### src/rtl/regfile_wb_arbiter.sv
// regfile_wb_arbiter
//   Write-back arbiter and forwarding stage for the 32x32 register file.
//   Two requesters share the single register-file write port. Requester 0 is
//   ALU/immediate write-back and requester 1 is load/memory write-back.
//   Arbitration is round-robin through a 1-bit priority pointer. The winner is
//   registered onto the WE3/A3/WD3 triple. The in-flight write is forwarded
//   to both read ports.
//
// Ports
//   i_clk, i_rst_n            clock; synchronous active-low reset
//   i_req{0,1}_valid/addr/data write requests (valid/ready handshake)
//   o_req{0,1}_ready          grant, combinational from both valids and priority
//   o_we3, o_a3, o_wd3        registered register-file write port
//   i_a1, i_a2                read addresses (same nets as the register file)
//   i_rf_rd1, i_rf_rd2        raw register-file read data
//   o_rd1, o_rd2              forwarded read data
module regfile_wb_arbiter #(
    parameter int unsigned DATA_WIDTH = 32,
    parameter int unsigned ADDR_WIDTH = 5
) (
    input  logic                  i_clk,
    input  logic                  i_rst_n,
    input  logic                  i_req0_valid,
    input  logic [ADDR_WIDTH-1:0] i_req0_addr,
    input  logic [DATA_WIDTH-1:0] i_req0_data,
    output logic                  o_req0_ready,
    input  logic                  i_req1_valid,
    input  logic [ADDR_WIDTH-1:0] i_req1_addr,
    input  logic [DATA_WIDTH-1:0] i_req1_data,
    output logic                  o_req1_ready,
    output logic                  o_we3,
    output logic [ADDR_WIDTH-1:0] o_a3,
    output logic [DATA_WIDTH-1:0] o_wd3,
    input  logic [ADDR_WIDTH-1:0] i_a1,
    input  logic [ADDR_WIDTH-1:0] i_a2,
    input  logic [DATA_WIDTH-1:0] i_rf_rd1,
    input  logic [DATA_WIDTH-1:0] i_rf_rd2,
    output logic [DATA_WIDTH-1:0] o_rd1,
    output logic [DATA_WIDTH-1:0] o_rd2
);

    logic                  r_pri;  // requester that wins a tie
    logic                  r_we3;
    logic [ADDR_WIDTH-1:0] r_a3;
    logic [DATA_WIDTH-1:0] r_wd3;

    logic w_gnt0;
    logic w_gnt1;

    // Grants are suppressed during reset so nothing is accepted and then lost.
    always_comb begin
        w_gnt0 = 1'b0;
        w_gnt1 = 1'b0;
        if (i_rst_n) begin
            if (i_req0_valid && i_req1_valid) begin
                w_gnt0 = ~r_pri;
                w_gnt1 = r_pri;
            end else begin
                w_gnt0 = i_req0_valid;
                w_gnt1 = i_req1_valid;
            end
        end
    end

    assign o_req0_ready = w_gnt0;
    assign o_req1_ready = w_gnt1;

    // A write to x0 completes its handshake but never raises WE3.
    always_ff @(posedge i_clk) begin
        if (!i_rst_n) begin
            r_pri <= 1'b0;
            r_we3 <= 1'b0;
            r_a3  <= '0;
            r_wd3 <= '0;
        end else if (w_gnt0) begin
            r_pri <= 1'b1;
            r_we3 <= (i_req0_addr != '0);
            r_a3  <= i_req0_addr;
            r_wd3 <= i_req0_data;
        end else if (w_gnt1) begin
            r_pri <= 1'b0;
            r_we3 <= (i_req1_addr != '0);
            r_a3  <= i_req1_addr;
            r_wd3 <= i_req1_data;
        end else begin
            r_we3 <= 1'b0;
        end
    end

    assign o_we3 = r_we3;
    assign o_a3  = r_a3;
    assign o_wd3 = r_wd3;

    // x0 reads as zero first. WE3 is never set with A3 == 0, so the order of
    // the two checks only matters for clarity.
    always_comb begin
        if (i_a1 == '0) begin
            o_rd1 = '0;
        end else if (r_we3 && (i_a1 == r_a3)) begin
            o_rd1 = r_wd3;
        end else begin
            o_rd1 = i_rf_rd1;
        end
    end

    always_comb begin
        if (i_a2 == '0) begin
            o_rd2 = '0;
        end else if (r_we3 && (i_a2 == r_a3)) begin
            o_rd2 = r_wd3;
        end else begin
            o_rd2 = i_rf_rd2;
        end
    end

endmodule

### config.mk
export PLATFORM = asap7
export DESIGN_NAME = regfile_wb_arbiter
export DESIGN_NICKNAME = d
export VERILOG_FILES = /design/src/rtl/regfile_wb_arbiter.sv
export SDC_FILE = /design/constraint.sdc
export NUM_CORES = 1
export LEC_CHECK = 0
export ABC_AREA = 1
export CORE_AREA = 1.5 1.5 15.4 15.6
export CORNER = TC
export DETAILED_ROUTE_END_ITERATION = 10
export DIE_AREA = 0 0 16.9 17.1
export DONT_BUFFER_PORTS = 1
export GPL_ROUTABILITY_DRIVEN = 1
export PLACE_DENSITY_LB_ADDON = 0.3
export SLEW_MARGIN = 20
export SYNTH_ARGS = -nofsm -noshare
export SYNTH_HDL_FRONTEND = slang
export SYNTH_SLANG_ARGS = --single-unit
### constraint.sdc
# times in ps, capacitances in fF
create_clock -name i_clk -period 250 [get_ports i_clk]
set_input_delay 37.5 -clock i_clk [delete_from_list [all_inputs] [get_ports i_clk]]
set_output_delay 37.5 -clock i_clk [all_outputs]
set_load 0.5 [all_outputs]
==> results.cfg, run 1 <==
[drt]
drt_iter0_markers = 63
via_count = 5203
first_pass_iters = 4
m2_length_um = 668
m3WireLength_um = 962
ant_nets = 0
wl_m4_um = 284
drc = 0
wirelength_um = 2080
via_per_inst = 7.53
wl_per_cell_um = 3.00

[synthesis]
synth_cell_types = 27
syn-cell-area_sq_um = 66.2
async_reset_ff_share_pct = 0
seq_area_frac_synth_pct = 17.2
synth_nets = 652
ys_warn_count = 1
synth_ff_type = DFFHQNx1
avgSynthCellArea_sq_um = 0.132
ys_ff_latch = 39
syn_inst = 500

[floorplan]
die_w_um = 16.9
ios = 256
die_h_um = 17.1
die_area_sq_um = 289
core_area_sq_um = 191
start_util_pct = 34.6
std_cell_rows = 51

[clock_network]
path_clk_slew_ps = 22
htree_levels = 2
cts_root_buffer = BUFx4
tritoncts = done
cts.sinks = 39
cts_buffers = 5
cts_buffer_depth = 2
worstSkewPairLatency_ps = 55

[placed_design]
place_ws_ps = -2.45
gp_congestion = 0.557
hpwl_um = 1700
io_buffers = 0

[timing]
grt_setup_unrepaired = yes
final_max_slew_viol_count = 0
final-setup-viol-count = 64
min_period_ps = 324
finalCritPeriodShare_pct = 129
worst_slack_ps = -73.6
fmax_mhz = 3090
fin_setup_tns_ps = -4155
finClkSkew_ps = 1.79
hold_viol_final = 0
maxSlewHeadroom_pct = 60.5
worstMarginPinSlew_ps = 126

[run]
cap_viol_max_count = 0

[worst_setup_path]
crit_type = flip-flop to output port
startpoint_type = flip-flop
crit_path_end_kind = output port
arrival_ps = 286
worst_ep_required_time_ps = 213
path_cells = BUFx3 > XNOR2x1 > NOR2x2 > BUFx6f > BUFx16f > NAND3x2 > AOI21x1
max_stage_delay_ps = 63
crit_slowest_cell = DFFHQNx1
path_max_fanout = 11

[hold_path]
hold_class = input pin to flip-flop

[layout]
drive_gt1_share_pct = 37.9
fill_cells = 902
layout.nets = 742
area.growth.synth_to_final_pct = 21.1
n_antenna_cell = 0

[status]
failed_checks = setup timing
status = finished with violations

[pwr]
p_comb_share_pct = 48.5
peakVddDrop_mv = 2.13
swShare_pct = 40.0
seq_power_share_pct = 35.4
power_leakage_nw = 67.3
p_total_w = 0.000600
p_int_w = 0.000360
pwr-share-clk_pct = 16.1
power_per_cell_area_mw_per_mm2 = 7480
switchingPower_w = 0.000240

[global_route]
first_global_vias = 4901
grt_overflow = 0
grt_start_max_net_pins = 38
track_usage_pct = 8.18
grt_first_pass_wirelength_um = 2950
[registers in the layout, summed over array words and instances, names as in the netlist]
| signal | cells |
|---|---|
| r_pri | 1 |
| o_a3 | 5 |
| o_wd3 | 32 |
| o_we3 | 1 |
[cell usage in the layout (no fill, tap or decap), drive strengths merged]
cell	instances
BUF	138
AOI21	101
OAI21	83
NAND3	83
INV	46
DFFHQN	39
AO21	36
AOI22	19
XNOR2	10
NOR2	10
NAND2	8
XOR2	6
OR4	4
OA211	2
OA21	2
AND2	1
OR2	1
[layout make-up]
type / instances / area, sq um / share of cell area [%]
repair buffers: 132 / 13.5 / 16.8
multi-input cells: 366 / 48.9 / 60.9
inverters: 46 / 2.90 / 3.62
clock buffers: 6 / 0.583 / 0.727
flip-flops and latches: 39 / 11.4 / 14.2
well taps: 102 / 2.97 / 3.71
[layer usage]
layer | vias to the layer above | GRT usage (%) | part of all wire, %
M1 | 1918 | - | -
M2 | 2712 | 15.7 | 32
M3 | 415 | 16.0 | 46
M4 | 158 | 4.79 | 14
M5 | 0 | 3.65 | 7.7
M6 | 0 | 0 | 0
M7 | - | 0 | 0
[per-stage QoR]
stage / utilization (%) / cells / area (sq um) / hold WS (ps)
floorplan: - / 500 / 66.2 / 44.2
global placement: 35.6 / 588 / 68.0 / 44.8
detailed placement: 35.6 / 588 / 68.0 / 45.0
CTS: 39.7 / 680 / 75.9 / 2.53
global route: 42.0 / 691 / 80.2 / 0.957
finish: 42.0 / 691 / 80.2 / 2.81
[worst paths after layout]
path,slack [ps],from,cells past startpoint,to
hold / removal,3,i_req1_data[8],3,o_wd3[8]
hold reg to reg,70,o_wd3[15],2,o_wd3[15]
setup reg to reg,16,r_pri,7,o_wd3[3]
setup / recovery,-74,o_a3[2],7,o_rd2[16]
[cell families after synthesis]
kind of cell / after synthesis / synth area share, %
AO/OA/AOI/OAI: 243 / 42.0
AND/OR/NAND/NOR: 107 / 24.3
buffers and inverters: 95 / 12.5
flip-flops: 39 / 17.2
XOR/XNOR: 16 / 3.96
[critical path, delay by kind of cell (launching register included)]
| kind | cells | cell delay (ps) |
|---|---|---|
| AO/OA/AOI/OAI | 1 | 14 |
| XOR/XNOR | 1 | 24 |
| buffers and inverters | 3 | 66 |
| flip-flops | 1 | 63 |
| AND/OR/NAND/NOR | 2 | 45 |
[synth_stat cells (2+ instances only)]
cell type / instances / area (sq um)
OA21x2: 2 / 0.204
NOR2x2: 4 / 0.583
AOI22x1: 19 / 2.77
XOR2x2: 6 / 0.962
NOR2x1: 6 / 0.525
XNOR2x1: 4 / 0.700
AOI21x1: 101 / 11.8
BUFx12f: 6 / 1.57
NAND2x1: 2 / 0.175
OR4x1: 4 / 0.408
INVx3: 18 / 1.31
XNOR2x2: 6 / 0.962
BUFx3: 18 / 1.57
INVx1: 10 / 0.437
BUFx4f: 7 / 0.816
OA211x2: 2 / 0.233
NAND2x2: 6 / 0.875
BUFx2: 16 / 1.17
DFFHQNx1: 39 / 11.4
AO21x1: 36 / 3.15
OAI21x1: 83 / 9.68
BUFx6f: 2 / 0.292
NAND3x1: 83 / 13.3
INVx2: 17 / 0.991
[power by group through the flow]
stage | Sequential [W] | Clock (W) | Combinational (W)
after floorplan | 0.000218 | 0 | 0.000202
after global placement | 0.000220 | 0 | 0.000227
after detailed placement | 0.000220 | 0 | 0.000229
after CTS | 0.000212 | 0.0000988 | 0.000265
after global routing | 0.000213 | 0.000104 | 0.000305
final | 0.000212 | 0.0000967 | 0.000291
[timing repair]
| action | CTS | global route |
|---|---|---|
| gates resized for setup | 17 | 36 |
| pin swaps | 1 | 24 |
| hold endpoints to repair | 38 | 0 |
| endpoints found under the setup margin | 66 | 71 |
| cloned | 1 | 4 |
| hold buffers | 82 | 0 |
| setup buffers | 3 | 7 |
Power figures use the tool's default switching activity.
==> run 2, diff against run 1 <==
- clock period: 250 -> 350 ps (I/O delays scaled with it)
==> run 2 against run 1 <==
The flow now finishes without violations. Die area unchanged. Setup slack improved by 77 ps. Non-clock buffer count decreased by 54. Via count decreased by 2.7%. Sequential power decreased by 28%. Clock power decreased by 28%.
==> results.cfg, run 2 (synthesis gave the netlist of run 1 again) <==
[status]
status = finished, final reports clean

[layout]
layout.nets = 690
area.growth.synth_to_final_pct = 11.4
n_antenna_cell = 0
layout_commonest_cell = AOI21x1
fill_cells = 878
multi_input_area_sq_um = 48.5
final_cell_mix = AOI21x1 (101), OAI21x1 (83), NAND3x1 (72)
seqCellArea_sq_um = 11.4
fin_cells = 639
drive_gt1_share_pct = 31.1
largest_reg_flops = 32

[worst_setup_path]
crit_path_end_kind = output port
r2r_start = r_pri
crit_type = flip-flop to output port
worstSetupEndpoint = o_rd2[16]
reg2regPathDepth = 7
reg2reg_slack_ps = 73
rr_endpoint = o_wd3[4]
startpoint_type = flip-flop
worst_ep_required_time_ps = 298
crit_path_start = o_a3[4]
path_max_fanout = 14
arrival_ps = 294

[drt]
via_per_inst = 7.93
drt_iter0_markers = 42
ant_nets = 0
via_count = 5065
wirelength_um = 2100
drc = 0
first_pass_iters = 4
wl_per_cell_um = 3.29

[placed_design]
io_buffers = 0
gp_congestion = 0.555
dp_cells = 568
hpwl_um = 1640

[global_route]
first_global_vias = 4802
gr-usage-m3_pct = 16.2
grt_overflow = 0
track_usage_pct = 8.46
grt_busiest_layer = M2
grt_first_pass_wirelength_um = 3020
grtUsagem4_pct = 4.32
grt_start_max_net_pins = 39
m2_usage_pct = 17.2

[timing]
fmax_mhz = 2880
min_period_ps = 347
whs_ps = 2.69
final-setup-viol-count = 0
fin_setup_tns_ps = 0
worstMarginPinSlew_ps = 201
finalCritPeriodShare_pct = 99.1
finClkSkew_ps = 2.42
final_max_slew_viol_count = 0
hold_viol_final = 0
maxSlewHeadroom_pct = 37.3
grt_setup_unrepaired = yes

[hold_path]
hold_class = input pin to flip-flop

[clock_network]
htree_levels = 2
cts_root_buffer = BUFx4
cts.sinks = 39
worstSkewPairLatency_ps = 56
cts_buffers = 5
path_clk_slew_ps = 22
cts_buffer_depth = 2
tritoncts = done

[pwr]
power_per_cell_area_mw_per_mm2 = 5420
peakVddDrop_mv = 1.72
power_leakage_nw = 56.8

[floorplan]
die_w_um = 16.9
die_h_um = 17.1
core_area_sq_um = 191
start_util_pct = 34.6
die_area_sq_um = 289
std_cell_rows = 51
ios = 256

[run]
cap_viol_max_count = 0
-- run 2: changes by cell type in the layout (fill, tap and decap cells not counted), moves of 4 or more --
cell	delta
BUFx12f	-7
BUFx2	-32
BUFx3	-4
BUFx6f	-13
NAND3x1	+6
NAND3x2	-6
-- run 2: per-stage QoR --
| step | total power (W) | utilization (%) | setup slack [ps] | area, sq um |
|---|---|---|---|---|
| 2_1_floorplan | 0.000300 | - | 98.7 | 66.2 |
| 3_3_place_gp | 0.000307 | 34.1 | 38.4 | 65.2 |
| 3_5_place_dp | 0.000309 | 34.1 | 31.8 | 65.2 |
| 4_1_cts | 0.000390 | 36.5 | 1.34 | 69.8 |
| 5_1_grt | 0.000416 | 38.6 | -5.12 | 73.8 |
| 6_report | 0.000400 | 38.6 | 3.05 | 73.8 |
-- run 2: area by class of cell --
type	instances	area share, %
flip-flops and latches	39	15.4
well taps	102	4.03
multi-input cells	368	65.8
clock buffers	6	0.791
inverters	46	3.95
repair buffers	78	10.0
-- run 2: per-layer routing --
metal	part of all wire [%]	up-vias	routed length, um
M1	-	1819	-
M4	12	164	258
M3	46	427	968
M5	7.3	0	154
M6	0	0	0
M2	34	2655	722
M7	0	-	0
-- run 2: critical path, cell delays in order (launching register included) --
cell	delay, ps
DFFHQNx2	76
BUFx3	28
XNOR2x2	31
NOR2x2	17
NAND2x2	18
BUFx12f	22
OAI21x1	15
AOI21x1	18
-- run 2: worst min path at each step --
stage,start,end,slack (ps),cells past startpoint
2_1_floorplan,i_req0_addr[0],o_a3[0],59,2
3_3_place_gp,i_req0_data[5],o_wd3[5],60,2
3_5_place_dp,i_req0_data[9],o_wd3[9],60,2
4_1_cts,i_req1_data[5],o_wd3[5],0.08,2
5_1_grt,i_req1_addr[2],o_a3[2],0.1,2
6_report,i_req1_data[1],o_wd3[1],3,2
-- run 2: where the power goes --
group / switching [W] / total [W] / internal (W)
Combinational: 0.000118 / 0.000179 / 0.0000604
Sequential: 0.00000850 / 0.000152 / 0.000143
Clock: 0.0000405 / 0.0000693 / 0.0000288
Total: 0.000167 / 0.000400 / 0.000232
-- run 2: repair_timing --
item	CTS	global route
setup endpoints to repair	64	52
gates cloned	2	1
pin swaps	4	28
gates resized for setup	11	36
setup buffers	7	5
hold buffers	38	12
endpoints found under the hold margin	36	12
==> run 3, diff against run 2 <==
- CORE_AREA: 1.5 1.5 15.4 15.6 -> 1.5 1.5 14.5 14.7
- DIE_AREA: 0 0 16.9 17.1 -> 0 0 16 16.2
==> run 3 against run 2 <==
Total power grew 1.4%. Sequential power about the same. Via count rose by 0.47%. First-iteration DRC count increased by 98%. Non-clock buffer count up 1. Register-to-register slack got worse by 23 ps. Critical path depth fell by 2. Core utilization is 3.8 points higher. Sequential share of layout area rose by 0.54 points. Largest power group unchanged. Highest routed layer unchanged.
==> results.cfg, run 3 (synthesis gave the netlist of run 1 again) <==
[hold_path]
hold_class = input pin to flip-flop
hold_depth = 1

[placed_design]
hpwl_um = 1610
gp_congestion = 0.575
io_buffers = 0
dp_cells = 567

[layout]
final_util_pct = 42.4
layout.nets = 689
largest_reg_flops = 32
drive_gt1_share_pct = 28.8
fill_cells = 816
n_antenna_cell = 0
fin_cells = 634
layout_commonest_cell = AOI21x1
area.growth.synth_to_final_pct = 7.69
final_cell_mix = AOI21x1 (101), OAI21x1 (83), NAND3x1 (81)

[worst_setup_path]
worst_ep_required_time_ps = 298
reg2reg_slack_ps = 50
crit_path_end_kind = output port
crit_slowest_cell = DFFHQNx1
startpoint_type = flip-flop
max_stage_delay_ps = 70
arrival_ps = 288
path_cells = XNOR2x1 > NOR2x2 > BUFx3 > NAND3x1 > AOI21x1
path_max_fanout = 15
reg2regPathDepth = 7
crit_type = flip-flop to output port

[clock_network]
htree_levels = 2
path_clk_slew_ps = 24
cts.sinks = 39
tritoncts = done
worstSkewPairLatency_ps = 57
cts_root_buffer = BUFx4
cts_buffers = 5
cts_buffer_depth = 2

[drt]
wl_m4_um = 274
first_pass_iters = 3
m2_length_um = 661
drt_iter0_markers = 83
drc = 0
via_per_inst = 8.03
ant_nets = 0
m3WireLength_um = 851
wirelength_um = 1980
via_count = 5089
wl_per_cell_um = 3.13

[status]
status = finished, final reports clean

[timing]
final_max_slew_viol_count = 0
grt_setup_unrepaired = yes
min_period_ps = 340
fmax_mhz = 2940
final-setup-viol-count = 0
worstMarginPinSlew_ps = 200
maxSlewHeadroom_pct = 37.4
hold_viol_final = 0
finClkSkew_ps = 3.39
finalCritPeriodShare_pct = 97.2

[floorplan]
die_area_sq_um = 259
core_area_sq_um = 168
ios = 256
die_h_um = 16.2
std_cell_rows = 48
start_util_pct = 39.4
die_w_um = 16

[global_route]
track_usage_pct = 8.92
grt_overflow = 0
grt_first_pass_wirelength_um = 2880
first_global_vias = 4848
grt_start_max_net_pins = 39

[pwr]
peakVddDrop_mv = 1.98
power_per_cell_area_mw_per_mm2 = 5690
power_leakage_nw = 53.6

[run]
cap_viol_max_count = 0
## run 3: cell count changes in the layout (fill, tap and decap cells not counted), moves of 4 or more
cell and change:
NAND3x1 +9, NOR2x2 -4, NAND3x2 -9, NOR2x1 +4, BUFx2 +7
## run 3: worst paths after layout
check / startpoint / endpoint
max reg2reg: r_pri / o_wd3[11]
min: i_req0_valid / r_pri
max: o_a3[1] / o_rd1[11]
min reg2reg: o_wd3[31] / o_wd3[31]
## run 3: layout make-up
| type | count | area, sq um | area share, % |
|---|---|---|---|
| Clock buffer | 8 | 0.860 | 1.21 |
| Multi-Input combinational cell | 366 | 46.8 | 65.7 |
| Inverter | 46 | 2.89 | 4.05 |
| Tap cell | 96 | 2.80 | 3.93 |
| Sequential cell | 39 | 11.4 | 16.0 |
| Timing Repair Buffer | 79 | 6.53 | 9.16 |
## run 3: power by group
part | switching (W) | internal (W)
Clock | 0.0000441 | 0.0000434
Combinational | 0.000111 | 0.0000561
Sequential | 0.00000812 | 0.000143
Total | 0.000163 | 0.000243
## run 3: per-stage QoR
stage | setup slack (ps) | area, sq um | power (W) | TNS, ps | hold WS [ps]
final | 9.91 | 71.3 | 0.000406 | 0 | 8.40
after CTS | 0.260 | 70.4 | 0.000407 | 0 | 0.000118
after global routing | -1.52 | 71.3 | 0.000421 | -4.27 | 4.60
after global placement | 49.2 | 65.4 | 0.000307 | 0 | 59.9
after floorplan | 98.7 | 66.2 | 0.000300 | 0 | 59.2
after detailed placement | 44.8 | 65.4 | 0.000308 | 0 | 59.9
## run 3: metal layers
metal  track usage [%]  vias to the layer above  share of wire, %
M7                   0                        -                 0
M6                   0                        0                 0
M5                4.99                        0               9.9
M4                5.09                      154                14
M3                16.5                      451                43
M2                17.4                     2660                33
M1                   -                     1824                 -
## run 3: critical path: cells and delay by family, from the launching register on
family | cells | cell delay (ps)
and+or+nand+nor | 2 | 60
AOI/OAI and AO/OA | 1 | 14
xor gates and xnor gates | 1 | 34
DFF | 1 | 70
buffers and inverters | 1 | 41
## run 3: repair_timing
item,in CTS,in global routing
hold buffers,51,5
gates cloned,0,0
pin swaps,3,2
gates resized for setup,4,14
setup buffers,3,0
setup endpoints to repair,58,52
endpoints found under the hold margin,37,5
